**src/rtl/wb_port_arbiter.sv**
```systemverilog
// Shares one register-file write port between the writeback stage and a long-latency unit.
// Optional starvation guard (wait counter, stall_req, err) is enabled by WB_ARB_STARVE_EN.
module wb_port_arbiter #(
  parameter int unsigned STARVE_LIMIT = 4
) (
  input  logic        clk,
  input  logic        rst,
  input  logic        pipe_valid,
  input  logic [4:0]  pipe_rd,
  input  logic [31:0] pipe_data,
  input  logic        lu_valid,
  input  logic [4:0]  lu_rd,
  input  logic [31:0] lu_data,
  output logic        lu_ready,
  output logic        rf_we,
  output logic [4:0]  rf_rd,
  output logic [31:0] rf_wd,
  output logic        stall_req,
  output logic        err
);

  logic [4:0]  fifo_rd_q   [2];
  logic [31:0] fifo_data_q [2];
  logic        wr_ptr_q, rd_ptr_q;
  logic [1:0]  cnt_q, cnt_d;

  logic        fifo_empty, fifo_full;
  logic        push, pop;
  logic        grant_pipe, grant_fifo, grant_any;
  logic        stall_active;
  logic [4:0]  win_rd;
  logic [31:0] win_data;

  logic        rf_we_q, rf_we_d;
  logic [4:0]  rf_rd_q, rf_rd_d;
  logic [31:0] rf_wd_q, rf_wd_d;

  assign fifo_empty = (cnt_q == 2'd0);
  assign fifo_full  = (cnt_q == 2'd2);
  assign lu_ready   = ~fifo_full;
  assign push       = lu_valid & ~fifo_full;

  // A stall cycle belongs to the FIFO head; a pipeline result offered then is dropped.
  always_comb begin
    grant_pipe = 1'b0;
    grant_fifo = 1'b0;
    if (stall_active) begin
      grant_fifo = ~fifo_empty;
    end else if (pipe_valid) begin
      grant_pipe = 1'b1;
    end else begin
      grant_fifo = ~fifo_empty;
    end
  end

  assign pop       = grant_fifo;
  assign grant_any = grant_pipe | grant_fifo;

  always_comb begin
    cnt_d = cnt_q;
    case ({push, pop})
      2'b10:   cnt_d = cnt_q + 2'd1;
      2'b01:   cnt_d = cnt_q - 2'd1;
      default: cnt_d = cnt_q;
    endcase
  end

  always_ff @(posedge clk or negedge rst) begin
    if (!rst) begin
      wr_ptr_q <= 1'b0;
      rd_ptr_q <= 1'b0;
      cnt_q    <= 2'd0;
      for (int i = 0; i < 2; i++) begin
        fifo_rd_q[i]   <= 5'd0;
        fifo_data_q[i] <= 32'd0;
      end
    end else begin
      cnt_q <= cnt_d;
      if (push) begin
        fifo_rd_q[wr_ptr_q]   <= lu_rd;
        fifo_data_q[wr_ptr_q] <= lu_data;
        wr_ptr_q              <= ~wr_ptr_q;
      end
      if (pop) begin
        rd_ptr_q <= ~rd_ptr_q;
      end
    end
  end

  assign win_rd   = grant_fifo ? fifo_rd_q[rd_ptr_q]   : pipe_rd;
  assign win_data = grant_fifo ? fifo_data_q[rd_ptr_q] : pipe_data;

  // Writes to x0 still consume the grant but never reach the register file.
  always_comb begin
    rf_we_d = grant_any & (win_rd != 5'd0);
    rf_rd_d = rf_rd_q;
    rf_wd_d = rf_wd_q;
    if (grant_any) begin
      rf_rd_d = win_rd;
      rf_wd_d = win_data;
    end
  end

  always_ff @(posedge clk or negedge rst) begin
    if (!rst) begin
      rf_we_q <= 1'b0;
      rf_rd_q <= 5'd0;
      rf_wd_q <= 32'd0;
    end else begin
      rf_we_q <= rf_we_d;
      rf_rd_q <= rf_rd_d;
      rf_wd_q <= rf_wd_d;
    end
  end

  assign rf_we = rf_we_q;
  assign rf_rd = rf_rd_q;
  assign rf_wd = rf_wd_q;

`ifdef WB_ARB_STARVE_EN
  localparam int unsigned WaitW = (STARVE_LIMIT < 2) ? 1 : $clog2(STARVE_LIMIT + 1);

  logic [WaitW-1:0] wait_q, wait_d;
  logic             stall_q, stall_d;
  logic             err_q, err_d;

  always_comb begin
    wait_d  = wait_q + 1'b1;
    stall_d = 1'b0;
    if (fifo_empty || pop) begin
      wait_d = '0;
    end else if (wait_q == WaitW'(STARVE_LIMIT - 1)) begin
      stall_d = 1'b1;
    end
    err_d = err_q | (stall_q & pipe_valid);
  end

  always_ff @(posedge clk or negedge rst) begin
    if (!rst) begin
      wait_q  <= '0;
      stall_q <= 1'b0;
      err_q   <= 1'b0;
    end else begin
      wait_q  <= wait_d;
      stall_q <= stall_d;
      err_q   <= err_d;
    end
  end

  assign stall_active = stall_q;
  assign stall_req    = stall_q;
  assign err          = err_q;
`else
  assign stall_active = 1'b0;
  assign stall_req    = 1'b0;
  assign err          = 1'b0;
`endif

endmodule

```
**config.mk**
```make
export PLATFORM = ihp-sg13g2
export DESIGN_NAME = wb_port_arbiter
export DESIGN_NICKNAME = d
export VERILOG_FILES = /design/src/rtl/wb_port_arbiter.sv
export SDC_FILE = /design/constraint.sdc
export NUM_CORES = 1
export LEC_CHECK = 0
export ABC_AREA = 1
export BUFFER_PORTS_ARGS = -buffer_cell sg13g2_buf_2
export CAP_MARGIN = 20
export CORE_UTILIZATION = 47
export CTS_CLUSTER_DIAMETER = 40
export CTS_CLUSTER_SIZE = 5
export DETAILED_ROUTE_END_ITERATION = 8
export PLACE_DENSITY = 0.71
export SYNTH_ARGS = -nofsm -noshare
export SYNTH_HDL_FRONTEND = slang
export SYNTH_SLANG_ARGS = --single-unit
```
**constraint.sdc**
```tcl
create_clock -name clk -period 0.95 [get_ports clk]
set_clock_uncertainty 0.05 [all_clocks]
set_input_delay 0.095 -clock clk [delete_from_list [all_inputs] [get_ports clk]]
set_output_delay 0.095 -clock clk [all_outputs]
set_load 0.05 [all_outputs]
```
After elaboration in Yosys (flattened, before gate mapping)
Index checks and enable logic that the tools add are counted.

word-level totals
  logic and storage cells = 48
  output and inout port bits = 41
  latch bits = 0
  memory bits (read-only) = 0
  bits in writable memories = 0
  input bits = 78
  flip-flop bits (word level) = 116
  memories kept = 0

cells by class
  mux-type cells = 17
  $lt $le $gt $ge = 3
  shifts and indexed selects = 0
  add/sub/neg operators = 2
  equal/unequal tests = 3
  multiply operators = 0
  div/mod/pow operators = 0
  reduce and logical (&&, ||, !) cells = 4
  bitwise gates (word level) = 9

operator list
  cell                   number
  $mux W32               5
  $bwmux W64             1
  $demux W32 S1          1
  $mux W5                5
  $bwmux W10             1
  $demux W5 S1           1
  $reduce_bool A5 Y1     1
  $eq A2 B2 Y1 const B   2
  $ge A2 B2 Y1 const B   2
  $not A1 Y1             4
  $not A1 Y2             2
  $pmux W2 S2            1
  $add A2 B1 Y2 const B  1
  $and A1 B1 Y1          2
  $eq A2 B1 Y1 const B   1
  $logic_not A2 Y1       1
  $lt A2 B1 Y1 const B   1
  $mux W1                2
  $reduce_bool A2 Y1     1
  $sub A2 B1 Y2 const B  1
  $logic_and A1 B1 Y1    1
  $or A1 B1 Y1           1

Depth between registers and ports, before layout
Gate-level depths: netlist (run 1).

  depth in word-level cells = 7
  depth in mapped cells = 9
  mapped depth without buffers = 8

Worst setup path after synthesis (run 1)
No wires, ideal clock.

  path type = register to register
  from = register cnt_q[1]
  to = register fifo_data_q[2] in the netlist's numbering
  clock period less this slack = 0.980 ns
  cell stages (with the launch flop) = 9
  path buffers = 2
  path slack = -0.030 ns
  setup time = 0.128 ns
  arrival time = 0.802 ns
  required time = 0.772 ns
  path through = dfrbpq_1 -> nand2_2 -> nand2_2 -> inv_2 -> nand2_2 -> buf_8 -> buf_8 -> nand2_1 -> o21ai_1

on the way
  longest elaborated chain between the ends = 3

ends and longest elaborated chain
  item                           RTL line  text
  start, declared                25        logic [1:0] cnt_q, cnt_d;
  start signal, assigned         78        cnt_q <= cnt_d;
  $eq A2 B2 Y1                   39        assign fifo_full = (cnt_q == 2'd2);
  $not A1 Y1                     --
  net lu_ready                   14        output logic lu_ready,
  $and A1 B1 Y1                  41        assign push = lu_valid & ~fifo_full;
  end signal, assigned by index  81        fifo_data_q[wr_ptr_q] <= lu_data;
  end, declared                  23        logic [31:0] fifo_data_q [2];

The timed path passes the listed nets, and every way through them passes these cells.
A chain may end at the register's enable or synchronous reset.

Worst setup path after layout (run 1)
  from = register cnt_q[1]
  to = register rf_we_q (netlist: rf_we)

on the way
  longest elaborated chain between the ends = 6
  elaborated cells on any way between the ends = 7
  those cells by class = 2 x mux; 3 x bitwise; 2 x reduce/logical

ends and longest elaborated chain
  item                  RTL line  text
  $logic_not A2 Y1 *    38        assign fifo_empty = (cnt_q == 2'd0);
  $not A1 Y1 *          52        grant_fifo = ~fifo_empty;
  $mux W1 *             49        end else if (pipe_valid) begin
  $mux W5               90        assign win_rd = grant_fifo ? fifo_rd_q[rd_ptr_q] : pipe_rd;
  $reduce_bool A5 Y1    95        rf_we_d = grant_any & (win_rd != 5'd0);
  $and A1 B1 Y1 *       95
  net rf_we_d           34        logic rf_we_q, rf_we_d;
  end signal, assigned  110       rf_we_q <= rf_we_d;
  end, declared         34

Mark *: on every way through the listed nets, which the timed path passes. The rest lies on a longest branch.

==> summary.txt, run 1 <==
Detailed routing
  • Antenna Nets Post-Route: 0
  • Drt initial violations: 248
  • Vias: about 5,200
  • DRC violation count after routing: 0
  • Final wirelength: 23.69 mm
  • Drt first pass iters: 4
  • Routed vias/inst: 5.625
  • WL per Instance: about 25 um

Run status
  • Outcome: finished with violations
  • Failing checks: max-fanout violations, negative setup slack

Worst setup path
  • Crit path required time: 1.15 ns
  • CP peak stage delay: about 0.21 ns
  • CP max stage cell: dfrbpq_2
  • Worst EP arrival: around 1.3 ns
  • Top Family by Delay on Critical Path: simple AND/OR/NAND/NOR gates
  • WP buf/inv: 1
  • Worst path cell trace: inv_2, nand2_1, nand2_2, nand2_1, nand2_2, nor2_1, nor2b_1, nor2b_1
  • Critical path class: reg -> reg
  • Startpoint types: flip-flop
  • Worst Path Max Fanout: 7
  • Crit path capture type: flip-flop

Logic synthesis
  • Gate Count Post-Synth: 595
  • Synth cell count leaders: nand2_1 (143), dfrbpq_1 (116), o21ai_1 (94), inv_1 (49), nand2b_1 (31)
  • Synth Cell Area: 9954 sq um
  • Synth area leaders: dfrbpq_1 (57%), nand2_1 (10%), o21ai_1 (8.6%), buf_8 (4.7%), nand2b_1 (2.8%)
  • Syn Area/Cell: 16.73 sq um
  • Synth warn: 1
  • Synth Flop Type: dfrbpq_1
  • Top cell type by total area after synthesis: dfrbpq_1
  • Count leader, synth: nand2_1
  • Flops & latches, synth: approximately 120
  • Top cell type's share of synthesized area: 0.5709
  • Post-synthesis sequential area ratio: 0.5709
  • Netlist cell types: 25

STA
  • Max-slew violations: 0
  • Slew @ Worst Pin: 0.2204 ns
  • Max_slew headroom: 0.9121
  • RSZ-0062 raised after global routing: yes
  • Fmax: 0.9494 GHz
  • Final cycle utilization of the critical path: 1.109
  • Max-fanout violation count: 1
  • Fin Setup TNS: -2.527 ns
  • Min cycle time layout: 1.053 ns
  • Fin. Hold Viols: 0
  • Final WS setup: -0.1033 ns
  • Hold slack: 0.03407 ns
  • Final setup violation count: 79

Global routing
  • Largest net degree at the start of global routing: 17
  • Gr usage total: 0.09635
  • Initial antenna violation count: 0
  • Number of global-route vias before repair: approximately 5,400
  • Global-route wire length before repair: 36.61 mm
  • Overflow after GRT: 0

Floorplan
  • Initial Util: 0.4780
  • Rows: 38
  • Core area: about 21,000 sq um
  • Die height: roughly 180 um
  • Total Die Area: around 33,000 sq um
  • Die extent in x: approximately 180 um
  • Ports: roughly 120
  • Tap Count: 0

Hold path
  • HP Class: in -> reg

Clock tree
  • Clock Sinks: 116
  • CTS clk-pin slew, worst paths: 0.02 ns
  • H-tree Lvls: 5
  • TritonCTS clock tree: built
  • Clk root buf: buf_8
  • Number of buffers on the longest clock path: 3
  • Total CTS buffers: a little under 50
  • Clock latency on the worst-skew pair: 0.37 ns

Final layout
  • Layout area overhead: 52.97%
  • Final #Nets: around 1,000
  • Share of layout cells above drive strength 1: 0.2846
  • Ant. Diodes: 0

Place
  • Routability cong.: 0.5348
  • Detailed placement HPWL: 15.69 mm
  • # port buffers: 116

Power and ir drop
  • Total power: ~0.025 W
  • Pwr dens: 1670 nW/um^2
  • LEAKAGE: 531.0 nW
  • Peak supply drop: 26.50 mV

Job
  • Max-Cap Viols: 0
## per-layer routing
metal | global-route usage | wire length [um]
Metal2 | 0.2526 | 13100
Metal3 | 0.1372 | 9362
Metal4 | 0.01056 | 1223
Metal5 | 0 | 0
## cell families (layout without fill, tap and decap cells)
logic type / Yosys count / in the layout / synth area share
muxes: 3 / 3 / 0.005468
other: 1 / 2 / 0.0007291
DFF: 116 / 116 / 0.5709
AOI/OAI and AO/OA: 125 / 125 / 0.1176
buffers and inverters: 93 / 428 / 0.09570
and+or+nand+nor: 253 / 253 / 0.2038
xor gates and xnor gates: 4 / 4 / 0.005833
## state kept, by name (all words and copies together), names as in the netlist
signal	count
rf_rd	5
wr_ptr_q	1
rd_ptr_q	1
fifo_rd_q	10
rf_we	1
rf_wd	32
fifo_data_q	64
cnt_q	2
## cell type report
class                      instances  area, sq um
inverter                          54        310.3
sequential                       116         5686
clock buffer                      49         1504
fill                             803         5596
tie                                2        14.52
clock inverter                    12        65.32
timing repair buffer             313         4273
multi-input combinational        385         3373
## stage by stage
stage / worst slack [ns] / instances / util / cell area, sq um
6_report: -0.1033 / 931 / 0.7313 / 15230
5_1_grt: -0.2167 / 931 / 0.7313 / 15230
4_1_cts: -0.05671 / 923 / 0.7128 / 14840
3_5_place_dp: -0.03892 / 779 / 0.5603 / 11670
3_3_place_gp: 0.01659 / 778 / 0.5600 / 11660
2_1_floorplan: -0.02558 / 596 / - / 9965
## placed cells by master, fill, tap and decap left out, types with 3 or more instances in the layout
master / n
nand2b_1: 31
dlygate4sd3_1: 73
nor2_1: 13
xnor2_1: 3
nand3_1: 29
o21ai_1: 94
a221oi_1: 6
a21oi_1: 24
buf_2: 135
nor2b_1: 29
buf_1: 55
buf_8: 66
inv_2: 3
buf_16: 30
nand2_1: 126
buf_4: 3
mux2_1: 3
inv_1: 61
nand2_2: 21
dfrbpq_1: 114
## timing repair
action | 4_1_cts | 5_1_grt
gates resized for setup | 37 | 39
pin swaps | 5 | 10
hold buffers | 72 | 1
endpoints found under the hold margin | 110 | 1
setup buffers | 11 | 10
setup endpoints to repair | 67 | 114
## where the power goes
part	total, W	switching, W	internal, W
sequential	0.0106	0.000825	0.00973
combinational	0.00787	0.00410	0.00377
clock	0.00701	0.00199	0.00502
total	0.0254	0.00692	0.0185
## worst min-delay path: stages
cell	delay, ns
buf_2	0.05
nand2_1	0.05
nand2_1	0.04
buf_1	0.07
mux2_1	0.09
## final timing paths
| kind | start | end | slack, ns | cells past startpoint |
|---|---|---|---|---|
| worst max register to register | cnt_q[1] | rf_we | -0.10 | 8 |
| worst min-delay path | pipe_rd[2] | rf_rd[2] | 0.03 | 5 |
| worst min register to register | fifo_data_q[37] | fifo_data_q[37] | 0.23 | 2 |
| worst max-delay path | cnt_q[1] | rf_we | -0.10 | 8 |
| max in group asynchronous | rst | fifo_data_q[52] | 0.13 | 5 |
| min in group asynchronous | rst | fifo_data_q[25] | 0.34 | 2 |
Note: power is estimated with default switching activity, not from simulation.
==> run 2: changes to the inputs <==
BUFFER_PORTS_ARGS = default   (was -buffer_cell sg13g2_buf_2)
DONT_BUFFER_PORTS = 1   (was default)
MAX_ROUTING_LAYER = Metal4   (was default)
PLACE_DENSITY = default   (was 0.71)
==> run 2 against run 1 <==
  * The run ends with negative hold slack, max-fanout violations, negative setup slack unresolved
  * Maximum frequency increased by 2.7%
  * Non-clock buffer count down 94
  * Worst hold slack worse by 0.27 ns
  * Sequential power about the same
==> summary.txt, run 2 (synthesis results as in run 1) <==
Clock tree
  • Number of buffers on the longest clock path: 3 (unchanged)
  • Total CTS buffers: 49 (unchanged)
  • CTS clk-pin slew, worst paths: 0.02 ns (about the same)
  • Hold buffers post-CTS: 91 (was 72)
  • TritonCTS clock tree: built (unchanged)
  • Clock latency on the worst-skew pair: 0.36 ns (was 0.37 ns)
  • H-tree Lvls: 5 (unchanged)
  • Clk root buf: buf_8 (unchanged)
  • Clock Sinks: 116 (unchanged)

STA
  • Max-fanout violation count: 1 (unchanged)
  • Final cycle utilization of the critical path: 1.079 (was 1.109)
  • Min cycle time layout: 1.025 ns (was 1.053 ns)
  • Max_slew headroom: 0.9071 (was 0.9121)
  • Max-slew violations: 0 (unchanged)
  • Fmax: 0.9754 GHz (was 0.9494 GHz)
  • Final setup violation count: 65 (was 79)
  • Final WS setup: -0.07527 ns (was -0.1033 ns)
  • Fin Setup TNS: -2.333 ns (was -2.527 ns)
  • Slew @ Worst Pin: 0.2328 ns (was 0.2204 ns)
  • Fin. Hold Viols: 134 (was 0)
  • Hold slack: -0.2329 ns (was 0.03407 ns)
  • RSZ-0062 raised after global routing: yes (unchanged)

Hold path
  • Min-delay src: pipe_valid (was pipe_rd[2])
  • HP Class: in -> reg (unchanged)
  • Cell count of the worst hold path: 1 (was 5)

Worst setup path
  • Worst r2r path cells: 9 (was 8)
  • CP peak stage delay: 0.19 ns (was 0.21 ns)
  • CP max stage cell: dfrbpq_2 (unchanged)
  • Crit. Startpoint: cnt_q[0] (was cnt_q[1])
  • Crit path required time: 1.13 ns (was 1.15 ns)
  • Worst Path Max Fanout: 6 (was 7)
  • Critical path class: reg -> reg (unchanged)
  • Crit path capture type: flip-flop (unchanged)
  • Worst path cell trace: inv_4, nand2_2, nand2_2, inv_4, nand2b_2, buf_8, buf_16, buf_8, o21ai_1 (was inv_2, nand2_1, nand2_2, nand2_1, nand2_2, nor2_1, nor2b_1, nor2b_1)
  • Critical R2R Launch: cnt_q[0] (was cnt_q[1])
  • Startpoint types: flip-flop (unchanged)
  • Worst EP arrival: 1.21 ns (was 1.26 ns)

Global routing
  • Global-route wire length before repair: 34.17 mm (was 36.61 mm)
  • Largest net degree at the start of global routing: 117 (was 17)
  • Number of global-route vias before repair: 5,136 (was 5,427)
  • Gr usage total: 0.1253 (was 0.09635)
  • Initial antenna violation count: 0 (unchanged)
  • Overflow after GRT: 0 (unchanged)

Detailed routing
  • DRC violation count after routing: 0 (unchanged)
  • WL per Instance: 26.91 um (was 25.44 um)
  • Routed vias/inst: 5.762 (was 5.625)
  • Antenna Nets Post-Route: 0 (unchanged)
  • Drt initial violations: 291 (was 248)
  • Metal4 routed WL: 658 um (was 1.223 mm)
  • Final wirelength: 22.53 mm (was 23.69 mm)
  • Vias: 4,823 (was 5,237)
  • Wl on Metal2: 12.67 mm (was 13.10 mm)
  • Metal3 WL post-DR: 9.200 mm (was 9.362 mm)
  • Drt first pass iters: 4 (unchanged)

Floorplan
  • Rows: 38 (unchanged)
  • Ports: 119 (unchanged)
  • Core area: 20,820 sq um (unchanged)
  • Die extent in x: 180.5 um (unchanged)
  • Total Die Area: 32,590 sq um (unchanged)
  • Tap Count: 0 (unchanged)
  • Initial Util: 0.4780 (unchanged)
  • Die height: 180.5 um (unchanged)

Final layout
  • Reg area: 5688 sq um (was 5686 sq um)
  • Share of layout cells above drive strength 1: 0.2294 (was 0.2846)
  • Area of the multi-input gates: 3446 sq um (was 3373 sq um)
  • Final #Nets: 905 (was 999)
  • Util after Layout: 0.6987 (was 0.7313)
  • Leading cell type in the layout, fill and taps excluded: dfrbpq_1 (was buf_2)
  • Fillers: 885 (was 803)
  • Layout area overhead: 46.15% (was 52.97%)
  • Most frequent cells in the layout: dfrbpq_1 (113), nand2_1 (110), o21ai_1 (94), dlygate4sd3_1 (91), buf_8 (66) (was buf_2 (135), nand2_1 (126), dfrbpq_1 (114), o21ai_1 (94), dlygate4sd3_1 (73))
  • Ant. Diodes: 0 (unchanged)
  • Largest reg by FF count: fifo_data_q (unchanged)
  • Largest register FFs: 64 (unchanged)

Power and ir drop
  • LEAKAGE: 554.2 nW (was 531.0 nW)
  • Peak supply drop: 21.61 mV (was 26.50 mV)
  • Pwr dens: 1744 nW/um^2 (was 1670 nW/um^2)

Run status
  • Outcome: finished with violations (unchanged)
  • Failing checks: negative hold slack, max-fanout violations, negative setup slack (was max-fanout violations, negative setup slack)

Place
  • Post-place setup slack: -0.04851 ns (was -0.03892 ns)
  • Detailed placement HPWL: 13.94 mm (was 15.69 mm)
  • # port buffers: 0 (was 116)
  • Routability cong.: 0.6427 (was 0.5348)

Job
  • Max-Cap Viols: 0 (unchanged)
## run 2: where the power goes
group          internal (W)  switching [W]
Sequential          0.00973       0.000878
Combinational       0.00374        0.00401
Clock               0.00502        0.00199
Total                0.0185        0.00687
## run 2: final cells by class
| class | count | share of cell area |
|---|---|---|
| Timing Repair Buffer | 219 | 0.2417 |
| Sequential cell | 116 | 0.3910 |
| Tie cell | 2 | 0.0009978 |
| Clock inverter | 12 | 0.004490 |
| Multi-Input combinational cell | 385 | 0.2368 |
| Inverter | 54 | 0.02158 |
| Clock buffer | 49 | 0.1034 |
## run 2: final timing paths
kind                              endpoint  slack [ns]
min in group asynchronous  fifo_data_q[25]       -0.21
max                        fifo_data_q[54]       -0.08
min                              rf_wd[25]       -0.23
min reg2reg                fifo_data_q[32]        0.23
max reg2reg                fifo_data_q[54]       -0.08
max in group asynchronous  fifo_data_q[63]        0.96
## run 2: timing repair
item	CTS	global route
endpoints found under the setup margin	68	135
setup buffers	8	10
pin swaps	7	21
resized for setup	44	101
endpoints found under the hold margin	230	104
## run 2: layer usage
metal   part of all wire  GRT usage  vias to the layer above
Metal1                 -          -                     2478
Metal5                 0          -                        -
Metal3              0.41     0.1351                      103
Metal2              0.56     0.2338                     2242
Metal4             0.029   0.003979                        0
## run 2: critical path: cells and delay by family (launching register included)
family / cells / cell delay (ns)
AO/OA/AOI/OAI: 1 / 0.10
buffers and inverters: 5 / 0.34
flip-flops: 1 / 0.19
AND/OR/NAND/NOR: 3 / 0.22
## run 2: through the flow
stage	std cells	instance area (sq um)	power (W)
2_1_floorplan	596	9965	0.01485
3_3_place_gp	670	10530	0.01635
3_5_place_dp	670	10530	0.01651
4_1_cts	829	13890	0.02418
5_1_grt	837	14550	0.02638
6_report	837	14550	0.02537
==> run 3: changes to the inputs <==
ABC_AREA = default   (was 1)
==> run 3 against run 2 <==
  * The flow still finishes with violations (negative hold slack, max-fanout violations, negative setup slack)
  * Synthesized cell count shrank 23%
  * Combinational power rose by 5.0%
  * Worst hold slack better by 0.018 ns
  * Wire length increased by 0.39%
  * Count of clock-buffer cells in the layout is the same
==> summary.txt, run 3 <==
Run status
  • Outcome: finished with violations (unchanged)
  • Failing checks: negative hold slack, max-fanout violations, negative setup slack (unchanged)

Clock tree
  • Clock Sinks: 116 (unchanged)
  • CTS clk-pin slew, worst paths: 0.02 ns (about the same)
  • H-tree Lvls: 5 (unchanged)
  • Total CTS buffers: 49 (unchanged)
  • TritonCTS clock tree: built (unchanged)
  • Clk root buf: buf_8 (unchanged)
  • Clock latency on the worst-skew pair: 0.36 ns (about the same)
  • Number of buffers on the longest clock path: 3 (unchanged)

Logic synthesis
  • Top cell type's share of synthesized area: 0.5771 (was 0.5709)
  • Synth cell count leaders: dfrbpq_1 (116), mux2_1 (89), a21oi_1 (69), nand2_1 (66), o21ai_1 (33) (was nand2_1 (143), dfrbpq_1 (116), o21ai_1 (94), inv_1 (49), nand2b_1 (31))
  • Syn Area/Cell: 21.55 sq um (was 16.73 sq um)
  • Count leader, synth: dfrbpq_1 (was nand2_1)
  • Flops & latches, synth: 116 (unchanged)
  • Synth warn: 1 (unchanged)
  • Netlist cell types: 24 (was 25)
  • Synth area leaders: dfrbpq_1 (58%), mux2_1 (16%), a21oi_1 (6.4%), nand2_1 (4.9%), buf_16 (3.2%) (was dfrbpq_1 (57%), nand2_1 (10%), o21ai_1 (8.6%), buf_8 (4.7%), nand2b_1 (2.8%))
  • Synth Flop Type: dfrbpq_1 (unchanged)
  • Gate Count Post-Synth: 457 (was 595)
  • Post-synthesis sequential area ratio: 0.5771 (was 0.5709)
  • Synth Cell Area: 9847 sq um (was 9954 sq um)
  • Top cell type by total area after synthesis: dfrbpq_1 (unchanged)

Floorplan
  • Ports: 119 (unchanged)
  • Tap Count: 0 (unchanged)
  • Total Die Area: 32,310 sq um (was 32,590 sq um)
  • Core area: 20,210 sq um (was 20,820 sq um)
  • Initial Util: 0.4873 (was 0.4780)
  • Die height: 179.7 um (was 180.5 um)
  • Rows: 37 (was 38)
  • Die extent in x: 179.7 um (was 180.5 um)

STA
  • Final WS setup: -0.1172 ns (was -0.07527 ns)
  • Max-fanout violation count: 2 (was 1)
  • Final setup violation count: 100 (was 65)
  • Min cycle time layout: 1.067 ns (was 1.025 ns)
  • RSZ-0062 raised after global routing: yes (unchanged)
  • Fmax: 0.9370 GHz (was 0.9754 GHz)
  • Max-slew violations: 0 (unchanged)
  • Hold slack: -0.2147 ns (was -0.2329 ns)
  • Final cycle utilization of the critical path: 1.123 (was 1.079)
  • Fin. Hold Viols: 151 (was 134)
  • Max_slew headroom: 0.9093 (was 0.9071)
  • Slew @ Worst Pin: 0.2273 ns (was 0.2328 ns)

Final layout
  • Leading cell type in the layout, fill and taps excluded: dfrbpq_1 (unchanged)
  • Most frequent cells in the layout: dfrbpq_1 (113), dlygate4sd3_1 (106), mux2_1 (88), nand2_1 (66), buf_8 (61) (was dfrbpq_1 (113), nand2_1 (110), o21ai_1 (94), dlygate4sd3_1 (91), buf_8 (66))
  • Layout area overhead: 53.58% (was 46.15%)
  • Util after Layout: 0.7484 (was 0.6987)
  • Share of layout cells above drive strength 1: 0.2931 (was 0.2294)
  • Fillers: 692 (was 885)
  • Largest register FFs: 64 (unchanged)
  • Reg area: 5688 sq um (unchanged)
  • Ant. Diodes: 0 (unchanged)
  • Largest reg by FF count: fifo_data_q (unchanged)
  • Area of the multi-input gates: 3798 sq um (was 3446 sq um)
  • Final #Nets: 781 (was 905)

Worst setup path
  • Startpoint types: flip-flop (unchanged)
  • Top Family by Delay on Critical Path: buffers and inverters (unchanged)
  • Critical path class: reg -> reg (unchanged)
  • Worst Path Max Fanout: 5 (was 6)
  • CP max stage cell: dfrbpq_2 (unchanged)
  • Crit path required time: 1.14 ns (was 1.13 ns)
  • Crit path top cell by count: buf_1
  • Worst EP arrival: 1.26 ns (was 1.21 ns)
  • CP peak stage delay: 0.23 ns (was 0.19 ns)
  • Worst path cell trace: inv_8, nand2_2, buf_1, nand3_1, buf_4, buf_1, mux2_1 (was inv_4, nand2_2, nand2_2, inv_4, nand2b_2, buf_8, buf_16, buf_8, o21ai_1)
  • WP buf/inv: 4 (was 5)
  • Crit path capture type: flip-flop (unchanged)

Job
  • Max-Cap Viols: 0 (unchanged)

Global routing
  • Global-route wire length before repair: 32.16 mm (was 34.17 mm)
  • Overflow after GRT: 0 (unchanged)
  • Gr usage total: 0.1212 (was 0.1253)
  • Initial antenna violation count: 0 (unchanged)
  • Largest net degree at the start of global routing: 117 (unchanged)
  • Number of global-route vias before repair: 4,479 (was 5,136)

Power and ir drop
  • Peak supply drop: 27.86 mV (was 21.61 mV)
  • LEAKAGE: 522.7 nW (was 554.2 nW)
  • Pwr dens: 1691 nW/um^2 (was 1744 nW/um^2)

Detailed routing
  • Vias: 4,272 (was 4,823)
  • Final wirelength: 22.61 mm (was 22.53 mm)
  • Drt initial violations: 233 (was 291)
  • WL per Instance: 31.72 um (was 26.91 um)
  • DRC violation count after routing: 0 (unchanged)
  • Routed vias/inst: 5.992 (was 5.762)
  • Drt first pass iters: 4 (unchanged)
  • Antenna Nets Post-Route: 0 (unchanged)

Place
  • Post-place setup slack: -0.1853 ns (was -0.04851 ns)
  • Routability cong.: 0.6399 (was 0.6427)
  • # port buffers: 0 (unchanged)
  • Detailed placement HPWL: 12.16 mm (was 13.94 mm)

Hold path
  • HP Class: in -> async (was in -> reg)
run 3: power breakdown:
group | switching, W | total (W) | internal (W)
Sequential | 0.000866 | 0.0104 | 0.00953
Clock | 0.00202 | 0.00704 | 0.00502
Combinational | 0.00351 | 0.00814 | 0.00462
Total | 0.00640 | 0.0256 | 0.0192
run 3: path summary, 6_finish.rpt:
| kind | startpoint | endpoint | slack [ns] | cells past startpoint |
|---|---|---|---|---|
| worst max register to register | cnt_q[0] | fifo_data_q[2] | -0.12 | 7 |
| min in group clk | lu_valid | cnt_q[0] | -0.16 | 2 |
| worst max-delay path | cnt_q[0] | fifo_data_q[2] | -0.12 | 7 |
| worst min register to register | rf_rd[2] | rf_rd[2] | 0.27 | 1 |
| worst min-delay path | rst | rf_wd[11] | -0.21 | 0 |
| max in group asynchronous | rst | rf_wd[20] | 0.93 | 0 |
run 3: final cells by class:
class	instances	area share
tie cells	2	0.0009598
repair buffers	229	0.2665
clock inverters	12	0.004319
inverters	2	0.001560
multi-input cells	303	0.2511
flip-flops and latches	116	0.3761
clock buffers	49	0.09946
run 3: layer usage:
layer,global-route usage,wire [um],share of wire
Metal5,-,0,0
Metal4,0,390,0.017
Metal2,0.2346,13260,0.59
Metal3,0.1273,8961,0.40
run 3: through the flow:
step	instances	TNS (ns)	instance area [sq um]	power (W)	hold slack, ns
finish	713	-6.861	15120	0.02558	-0.2147
global route	713	-13.46	15120	0.02653	-0.2210
CTS	700	-2.107	14240	0.02405	-0.2232
detailed placement	521	-2.866	10350	0.01598	0.1497
global placement	520	-0.8781	10340	0.01585	0.1487
floorplan	458	-6.653	9856	0.01452	0.1420
run 3: worst register-to-register path, delay by kind of cell, from the launching register on:
family	cells	stage delay, ns
buffers and inverters	4	0.35
DFF	1	0.23
and+or+nand+nor	2	0.18
muxes	1	0.14
run 3: cell families after synthesis:
kind of cell | after synthesis | synth area share
compound gates | 102 | 0.09397
xor+xnor | 2 | 0.002948
buf+inv | 37 | 0.06984
flops | 116 | 0.5771
mux | 89 | 0.1640
other cells | 1 | 0.0007371
simple gates | 110 | 0.09139
run 3: timing repair:
action                                 in CTS  in global routing
resized for setup                          61                104
setup endpoints to repair                  84                138
pin swaps                                  10                 29
endpoints found under the hold margin     232                158
hold buffers                              106                  1
setup buffers                              12                 13
